--- config.mk ---
export PLATFORM = asap7
export DESIGN_NAME = draw_tri_sched
export DESIGN_NICKNAME = d
export VERILOG_FILES = /design/src/rtl/draw_tri_sched.sv
export SDC_FILE = /design/constraint.sdc
export NUM_CORES = 1
export LEC_CHECK = 0
export BUFFER_PORTS_ARGS = -buffer_cell BUFx2_ASAP7_75t_R
export CAP_MARGIN = 20
export CORE_ASPECT_RATIO = 0.8
export CORE_UTILIZATION = 52
export CORNER = BC
export DETAILED_ROUTE_END_ITERATION = 10
export PLACE_DENSITY = 0.72
export SLEW_MARGIN = 25
export SYNTH_ARGS = -nofsm -noshare
export SYNTH_HDL_FRONTEND = slang
export SYNTH_SLANG_ARGS = --single-unit
--- constraint.sdc ---
# times in ps, capacitances in fF
create_clock -name CLK -period 320 [get_ports CLK]
set_clock_uncertainty 5 [all_clocks]
set_input_delay 16 -clock CLK [delete_from_list [all_inputs] [get_ports CLK]]
set_output_delay 16 -clock CLK [all_outputs]
set_load 2 [all_outputs]
--- src/rtl/draw_tri_sched.sv ---
`default_nettype none
// ============================================================================
//  Module   : draw_tri_sched
//  Purpose  : Queues triangle-draw requests (16-bit edge-table addresses)
//             and issues them one at a time to the triangle fetch engine
//             as a single-cycle start pulse followed by a BUSY handshake.
//             Watches for a missing acknowledge or a hung engine and
//             reports sticky errors.
//  Options  : DRAW_SCHED_STATS_EN adds saturating issue/drop counters.
//  Revision : 1.0  initial release
// ============================================================================
module draw_tri_sched #(
    parameter int QDEPTH       = 8,
    parameter int ACK_TIMEOUT  = 4,
    parameter int DONE_TIMEOUT = 256
) (
    input  logic                      CLK,
    input  logic                      rst,
    input  logic                      cmd_valid,
    input  logic [15:0]               cmd_edge_addr,
    output logic                      cmd_ready,
    output logic                      draw_req_pulse,
    output logic [15:0]               edge_addr,
    input  logic                      eng_busy,
    output logic [$clog2(QDEPTH):0]   q_level,
    output logic                      q_empty,
    output logic                      q_full,
    output logic                      idle,
    output logic                      drop_pulse,
    output logic                      err_ack,
    output logic                      err_hang,
    input  logic                      err_clr
`ifdef DRAW_SCHED_STATS_EN
    ,
    output logic [15:0]               stat_issued,
    output logic [15:0]               stat_dropped
`endif
);

    localparam int C_PW   = $clog2(QDEPTH);
    localparam int C_LW   = C_PW + 1;
    localparam int C_TMAX = (DONE_TIMEOUT > ACK_TIMEOUT) ? DONE_TIMEOUT : ACK_TIMEOUT;
    localparam int C_TW   = $clog2(C_TMAX + 1);

    localparam logic [C_LW-1:0] C_DEPTH     = C_LW'(QDEPTH);
    localparam logic [C_TW-1:0] C_ACK_LAST  = C_TW'(ACK_TIMEOUT - 1);
    localparam logic [C_TW-1:0] C_DONE_LAST = C_TW'(DONE_TIMEOUT - 1);
    localparam logic [C_TW-1:0] C_DONE_SAT  = C_TW'(DONE_TIMEOUT);

    typedef enum logic [1:0] {
        ST_IDLE      = 2'd0,
        ST_ISSUE     = 2'd1,
        ST_WAIT_ACK  = 2'd2,
        ST_WAIT_DONE = 2'd3
    } state_t;

    state_t            r_state;
    state_t            w_next_state;
    logic [15:0]       r_mem [QDEPTH];
    logic [C_PW-1:0]   r_wr_ptr;
    logic [C_PW-1:0]   r_rd_ptr;
    logic [C_LW-1:0]   r_level;
    logic [C_TW-1:0]   r_timer;
    logic [C_TW-1:0]   w_next_timer;
    logic              r_pulse;
    logic [15:0]       r_edge_addr;
    logic              r_drop;
    logic              r_err_ack;
    logic              r_err_hang;

    logic              w_empty;
    logic              w_full;
    logic              w_push;
    logic              w_pop;
    logic              w_drop;
    logic              w_issue;
    logic              w_set_ack;
    logic              w_set_hang;

    assign w_empty = (r_level == '0);
    assign w_full  = (r_level == C_DEPTH);
    assign w_push  = cmd_valid && !w_full;
    assign w_drop  = cmd_valid && w_full;
    assign w_pop   = w_issue && !w_empty;

    // State register
    always_ff @(posedge CLK) begin
        if (rst) begin
            r_state <= ST_IDLE;
        end else begin
            r_state <= w_next_state;
        end
    end

    // Next-state, timer and event decode. The acknowledge window covers the
    // pulse cycle and the three cycles after it; the hang timer saturates.
    always_comb begin
        w_next_state = r_state;
        w_next_timer = '0;
        w_issue      = 1'b0;
        w_set_ack    = 1'b0;
        w_set_hang   = 1'b0;
        case (r_state)
            ST_IDLE: begin
                // A foreign start (eng_busy already high) holds us here.
                if (!w_empty && !eng_busy) begin
                    w_next_state = ST_ISSUE;
                end
            end
            ST_ISSUE: begin
                w_issue      = 1'b1;
                w_next_state = ST_WAIT_ACK;
            end
            ST_WAIT_ACK: begin
                if (eng_busy) begin
                    w_next_state = ST_WAIT_DONE;
                end else if (r_timer == C_ACK_LAST) begin
                    // No retry: the request is dropped on a missing acknowledge.
                    w_set_ack    = 1'b1;
                    w_next_state = ST_IDLE;
                end else begin
                    w_next_timer = r_timer + 1'b1;
                end
            end
            ST_WAIT_DONE: begin
                if (!eng_busy) begin
                    w_next_state = ST_IDLE;
                end else begin
                    w_next_timer = (r_timer == C_DONE_SAT) ? r_timer : r_timer + 1'b1;
                    w_set_hang   = (r_timer == C_DONE_LAST);
                end
            end
            default: begin
                w_next_state = ST_IDLE;
            end
        endcase
    end

    // FIFO storage; contents are only ever qualified by the pointers
    always_ff @(posedge CLK) begin
        if (w_push) begin
            r_mem[r_wr_ptr] <= cmd_edge_addr;
        end
    end

    // FIFO pointers and occupancy; pointers wrap modulo the depth
    always_ff @(posedge CLK) begin
        if (rst) begin
            r_wr_ptr <= '0;
            r_rd_ptr <= '0;
            r_level  <= '0;
        end else begin
            if (w_push) begin
                r_wr_ptr <= r_wr_ptr + 1'b1;
            end
            if (w_pop) begin
                r_rd_ptr <= r_rd_ptr + 1'b1;
            end
            case ({w_push, w_pop})
                2'b10:   r_level <= r_level + 1'b1;
                2'b01:   r_level <= r_level - 1'b1;
                default: r_level <= r_level;
            endcase
        end
    end

    // Registered engine interface, timer, drop strobe and sticky errors
    always_ff @(posedge CLK) begin
        if (rst) begin
            r_timer     <= '0;
            r_pulse     <= 1'b0;
            r_edge_addr <= '0;
            r_drop      <= 1'b0;
            r_err_ack   <= 1'b0;
            r_err_hang  <= 1'b0;
        end else begin
            r_timer <= w_next_timer;
            r_pulse <= w_issue;
            r_drop  <= w_drop;
            if (w_issue) begin
                r_edge_addr <= r_mem[r_rd_ptr];
            end
            if (err_clr) begin
                r_err_ack  <= 1'b0;
                r_err_hang <= 1'b0;
            end else begin
                if (w_set_ack) begin
                    r_err_ack <= 1'b1;
                end
                if (w_set_hang) begin
                    r_err_hang <= 1'b1;
                end
            end
        end
    end

`ifdef DRAW_SCHED_STATS_EN
    logic [15:0] r_stat_issued;
    logic [15:0] r_stat_dropped;

    // Saturating issue/drop counters, cleared together with the errors
    always_ff @(posedge CLK) begin
        if (rst || err_clr) begin
            r_stat_issued  <= '0;
            r_stat_dropped <= '0;
        end else begin
            if (w_issue && (r_stat_issued != 16'hFFFF)) begin
                r_stat_issued <= r_stat_issued + 16'd1;
            end
            if (w_drop && (r_stat_dropped != 16'hFFFF)) begin
                r_stat_dropped <= r_stat_dropped + 16'd1;
            end
        end
    end

    assign stat_issued  = r_stat_issued;
    assign stat_dropped = r_stat_dropped;
`endif

    assign cmd_ready      = !w_full;
    assign draw_req_pulse = r_pulse;
    assign edge_addr      = r_edge_addr;
    assign q_level        = r_level;
    assign q_empty        = w_empty;
    assign q_full         = w_full;
    assign idle           = (r_state == ST_IDLE) && w_empty && !eng_busy;
    assign drop_pulse     = r_drop;
    assign err_ack        = r_err_ack;
    assign err_hang       = r_err_hang;

endmodule
`default_nettype wire

# After elaboration in Yosys (flattened, before gate mapping)

Memory sizes are Yosys's and may differ from the RTL's. A register that Yosys moved wholly into a read port is not among the register bits.
Index checks and enable logic that the tools add are counted.

Word-level logic and storage cells: 61
Bits in registers: 25
Memories: 1
Output and inout port bits: 28
Input bits: 21
Memory bits (writable): 128

Memory list:

| name  | words | bits a word | rd ports | clocked after memory_dff | wr ports | RTL line | text |
|---|---|---|---|---|---|---|---|
| r_mem | 8     | 16          | 1        | 1                        | 1        | 59       | `logic [15:0] r_mem [QDEPTH];` |

Multiplexer cells: 19
Add/subtract/negate cells: 5
Equality and inequality tests: 13
Reductions and logical operators: 14

Operator list:

| cell                  | count |
|---|---|
| $mux W9               | 4 |
| $pmux W9 S2           | 1 |
| $add A9 B1 Y9 const B | 1 |
| $eq A9 B2 Y1 const B  | 1 |
| $eq A9 B8 Y1 const B  | 1 |
| $eq A9 B9 Y1 const B  | 1 |
| $mux W1               | 8 |
| $mux W2               | 4 |
| $pmux W2 S4           | 1 |
| $pmux W4 S2           | 1 |
| $add A3 B1 Y3 const B | 2 |
| $eq A2 B2 Y1 const B  | 3 |
| $logic_and A1 B1 Y1   | 6 |
| $ne A3 B3 Y1 const B  | 2 |
| $add A4 B1 Y4 const B | 1 |
| $eq A2 B1 Y1 const B  | 2 |
| $eq A4 B4 Y1 const B  | 1 |
| $logic_not A4 Y1      | 1 |
| $ne A2 B2 Y1 const B  | 2 |
| $sub A4 B1 Y4 const B | 1 |
| $logic_not A1 Y1      | 3 |
| $reduce_and A3 Y1     | 1 |
| $logic_not A2 Y1      | 1 |
| $reduce_bool A2 Y1    | 1 |
| $reduce_or A2 Y1      | 1 |

# Logic depth before layout (Yosys ltp)

Word-level depth: 5
Gate-level depth with buffers: 10
Mapped depth without buffers: 8

# Least setup slack after synthesis

Ideal clock, no wire load.

Path type: register to register
Start: register r_level[0], in the netlist q_level[0]
End: register r_level[2], in the netlist q_level[2]
Cell stages (with the launch flop): 11
Library setup time: 15.1 ps
Required time: 299.9 ps
Path slack: 87.6 ps
Period minus slack after synthesis: 232.4 ps
Buffers on the path: 2
Data arrival time: 212.2 ps
Cells stage by stage: DFFHQNx1 AND4x1 BUFx3 OR3x1 BUFx3 NOR2x1 FAx1 INVx1 OR3x1 AOI211x1 AO21x1

Longest elaborated chain between the ends: 5
Elaborated cells between the ends (all ways): 12
Those cells by class: add/sub: 2; eq/ne: 3; mux: 1; reduce/logical: 6

RTL lines:

| item                                              | RTL line | text |
|---|---|---|
| from (decl)                                       | 62       | `logic [C_LW-1:0] r_level;` |
| from (signal assigned)                            | 160      | `2'b10: r_level <= r_level + 1'b1;` |
| from (signal assigned)                            | 161      | `2'b01: r_level <= r_level - 1'b1;` |
| from (signal assigned)                            | 162      | `default: r_level <= r_level;` |
| $logic_not A4 Y1 *                                | 80       | `assign w_empty = (r_level == '0);` |
| named net q_empty                                 | 26       | `output logic q_empty,` |
| $logic_not A1 Y1 *                                | 84       | `assign w_pop = w_issue && !w_empty;` |
| $logic_and A1 B1 Y1 *                             | 84       |  |
| $eq A2 B1 Y1 or $eq A2 B2 Y1 (tied branches)      | 159      | `case ({w_push, w_pop})` |
| $pmux W4 S2 or $reduce_bool A2 Y1 (tied branches) | --       |  |

The timed path passes the listed nets; every way through them passes the cells marked *.
A chain may end at the register's enable or synchronous reset.

# Worst setup path in the final report

Start: register r_level[2], in the netlist q_level[2]
End: memory r_mem[0][4]

Longest elaborated chain between the ends: 5

RTL lines:

| item                          | RTL line | text |
|---|---|---|
| $eq A4 B4 Y1                  | 81       | `assign w_full = (r_level == C_DEPTH);` |
| $logic_not A1 Y1              | 82       | `assign w_push = cmd_valid && !w_full;` |
| $logic_and A1 B1 Y1           | 82       |  |
| $mux W1                       | 141      | `if (w_push) begin` |
| $mux W1 (not written as such) | 142      | `r_mem[r_wr_ptr] <= cmd_edge_addr;` |
| to (decl)                     | 59       |  |

Every way passes these cells.

==> results.sh <==
export IMPL_place_area_um2=111
export IMPL_hold_violations=0
export IMPL_syn_nets=852
export IMPL_slew_violations=0
export IMPL_clkTransAtPathRegs_ps=12
export IMPL_synthTopCellsByArea="DFFHQNx1 45%, AO21x1 15%, NOR2x1 11%"
export IMPL_p_comb_frac=0.269
export IMPL_synth_fa_ha_area_frac=0.00186
export IMPL_critPathMaxStageDelay_ps=72
export IMPL_dr_pass1_iters=3
export IMPL_yosys_top_cells_count="191 x AO21x1, 169 x DFFHQNx1, 134 x NOR2x1, 74 x AND2x2, 41 x OR3x1"
export IMPL_final_area_um2=123
export IMPL_ys_async_sr_fraction=0
export IMPL_synth_xor_xnor_area_share=0.0118
export IMPL_whs_path_depth=4
export IMPL_die_w_um=18.2
export IMPL_synth_flop_cell="DFFHQNx1"
export IMPL_ir_drop_v=0.00943
export IMPL_rows=47
export IMPL_syn_area_um2=110
export IMPL_die_y_um=15.0
export IMPL_grtUsageTotal=0.0948
export IMPL_hpwl_um=1290
export IMPL_start_kind="flip-flop"
export IMPL_cap_violations=0
export IMPL_p_sw_w=0.000732
export IMPL_synth_sequential_area_ratio=0.450
export IMPL_rr_worst_depth=6
export IMPL_drive_gt1_frac=0.322
export IMPL_drt_iter0_markers=134
export IMPL_tritoncts="built"
export IMPL_regArea_um2=49.3
export IMPL_p_per_area_nw_per_um2=23300
export IMPL_p_int_w=0.00212
export IMPL_status="complete, no violations"
export IMPL_rsz0062_at_grt="no"
export IMPL_pin_count=49
export IMPL_syn2layout_area_growth_pct=12.0
export IMPL_yosysTopAreaCell="DFFHQNx1"
export IMPL_multi_input_area_um2=53.4
export IMPL_final_cells=1028
export IMPL_synth_comb_area_leader="simple AND/OR/NAND/NOR gates"
export IMPL_antenna_left=0
export IMPL_routed_via_count=7403
export IMPL_post_route_util=0.597
export IMPL_overflow=0
export IMPL_seqPwrFrac=0.452
export IMPL_synthCells=830
export IMPL_fill_cells=1088
export IMPL_yosys_warnings=1
export IMPL_routedWlPerCell_um=2.05
export IMPL_worst_path_max_fanout=32
export IMPL_synth_most_common_cell="AO21x1"
export IMPL_nets=945
export IMPL_grt_pass1_vias=7061
export IMPL_min_period_ps=258
export IMPL_antennaDiodeCount=0
export IMPL_cts_max_level=4
export IMPL_io_buffers=48
export IMPL_worst_setup_path_end_kind="flip-flop"
export IMPL_cts_made_buffers=17
export IMPL_clkLatencyLatePin_ps=63
export IMPL_core_area_um2=206
export IMPL_pwr_share_clk=0.279
export IMPL_cts_root_buf="BUFx4"
export IMPL_synth_seq_cells=169
export IMPL_die_area_um2=273
export IMPL_synth_top_cell_area_share=0.450
export IMPL_critical_path_class="reg2reg"
export IMPL_finalSetupViolCount=0
export IMPL_path_cells="NAND3x2 > OA21x2 > AND4x2 > NOR2x1 > AO21x1 > BUFx2"
export IMPL_drc=0
export IMPL_vias_per_cell=7.20
export IMPL_fin_tns_setup_ps=0
export IMPL_p_leak_nw=77.3
export IMPL_post_route_period_util=0.805
export IMPL_cts_sinks=169
export IMPL_gp_congestion=0.557
export IMPL_synth_distinct_cells=32
export IMPL_p_sw_frac=0.256
export IMPL_cts_resized=0
export IMPL_cp_arrival_ps=309
export IMPL_synth_simple_area_share=0.248
export IMPL_start_util=0.533
export IMPL_placedCellCount=922
export IMPL_min_path_type="in2reg"
export IMPL_fmax_mhz=3880
export IMPL_routed_wl_um=2110
export IMPL_clock_path_buffers=2
export IMPL_p_total_w=0.00286
export IMPL_required_ps=371
export IMPL_synth_compound_area_share=0.226
export IMPL_grt_pass1_wl_um=3350
export IMPL_worst_pin_slew_ps=157
export IMPL_relSlewSlack=0.510
export IMPL_grt_max_degree=65
export IMPL_cp_slowest_cell="AND4x2"
export IMPL_syn_avg_cell_area_um2=0.132
==> area by class of cell <==
class                           instances  area share
Clock buffer                           28      0.0466
Clock inverter                          2     0.00119
Inverter                               38      0.0135
Multi-Input combinational cell        566       0.435
Sequential cell                       169       0.402
Tap cell                               94      0.0223
Timing Repair Buffer                  131      0.0792
==> stage by stage <==
stage | hold WS (ps) | setup WS [ps]
finish | 2.25 | 62.3
global placement | 26.5 | 82.0
CTS | 0.274 | 67.2
floorplan | 10.5 | 87.6
global route | 2.07 | 56.6
detailed placement | 26.6 | 77.6
==> cells in the final DEF, fill, tap and decap left out <==
cell / instances
AND2x2: 74
AND3x1: 14
AND3x4: 3
AND4x1: 2
AND4x2: 3
AO21x1: 191
AO21x2: 3
AOI211x1: 1
AOI21x1: 2
BUFx10: 16
BUFx12: 4
BUFx2: 125
BUFx24: 2
BUFx3: 6
BUFx4: 1
BUFx4f: 4
BUFx6f: 1
DFFHQNx1: 169
FAx1: 1
INVx1: 38
INVx3: 2
NAND2x1: 15
NAND3x1: 1
NAND3x2: 1
NOR2x1: 134
NOR3x1: 1
OA211x2: 19
OA21x2: 8
OA22x2: 16
OAI21x1: 17
OR2x2: 6
OR3x1: 41
OR4x1: 4
OR5x1: 1
XNOR2x1: 1
XNOR2x2: 5
XOR2x2: 2
==> cells by family after synthesis <==
group / Yosys count
buf+inv: 95
fa+ha+maj: 1
compound gates: 257
flops: 169
xor+xnor: 8
simple gates: 300
==> registers in the layout (all words and copies together), names as in the netlist, 2 cells and up <==
signal,flops
r_mem,128
q_level,4
r_wr_ptr,3
edge_addr,16
r_state,2
r_rd_ptr,3
r_timer,9
==> critical path: cells and delay by family, from the launching register on <==
| family | cells | cell delay [ps] |
|---|---|---|
| AOI/OAI and AO/OA | 2 | 51 |
| buffers and inverters | 1 | 14 |
| DFF | 1 | 53 |
| and+or+nand+nor | 3 | 114 |
==> power by group through the flow <==
stage	Sequential (W)	Combinational, W	Clock (W)
2_1_floorplan	0.00130	0.000680	0
6_report	0.00129	0.000769	0.000797
4_1_cts	0.00129	0.000768	0.000799
3_3_place_gp	0.00131	0.000724	0
5_1_grt	0.00130	0.000802	0.000823
3_5_place_dp	0.00132	0.000734	0
==> layer usage <==
metal,vias to the layer above,wire [µm],GRT usage
M7,-,0,0
M6,0,0,0
M5,0,48,0.0241
M4,53,165,0.0266
M3,322,1050,0.194
M2,4067,847,0.217
M1,2961,-,-
==> repair_timing <==
| item | in CTS | in global routing |
|---|---|---|
| setup buffers | 0 | 0 |
| hold endpoints to repair | 153 | 0 |
| hold buffers | 76 | 0 |
| endpoints found under the setup margin | 0 | 0 |
==> path summary, 6_finish.rpt <==
kind / end / from / slack, ps
setup / recovery: r_mem[0][4] / q_level[2] / 62
hold / removal: edge_addr[15] / rst / 2
setup reg to reg: r_mem[0][4] / q_level[2] / 62
hold reg to reg: edge_addr[15] / edge_addr[15] / 39
No activity file was read; power rests on OpenSTA's default activity.
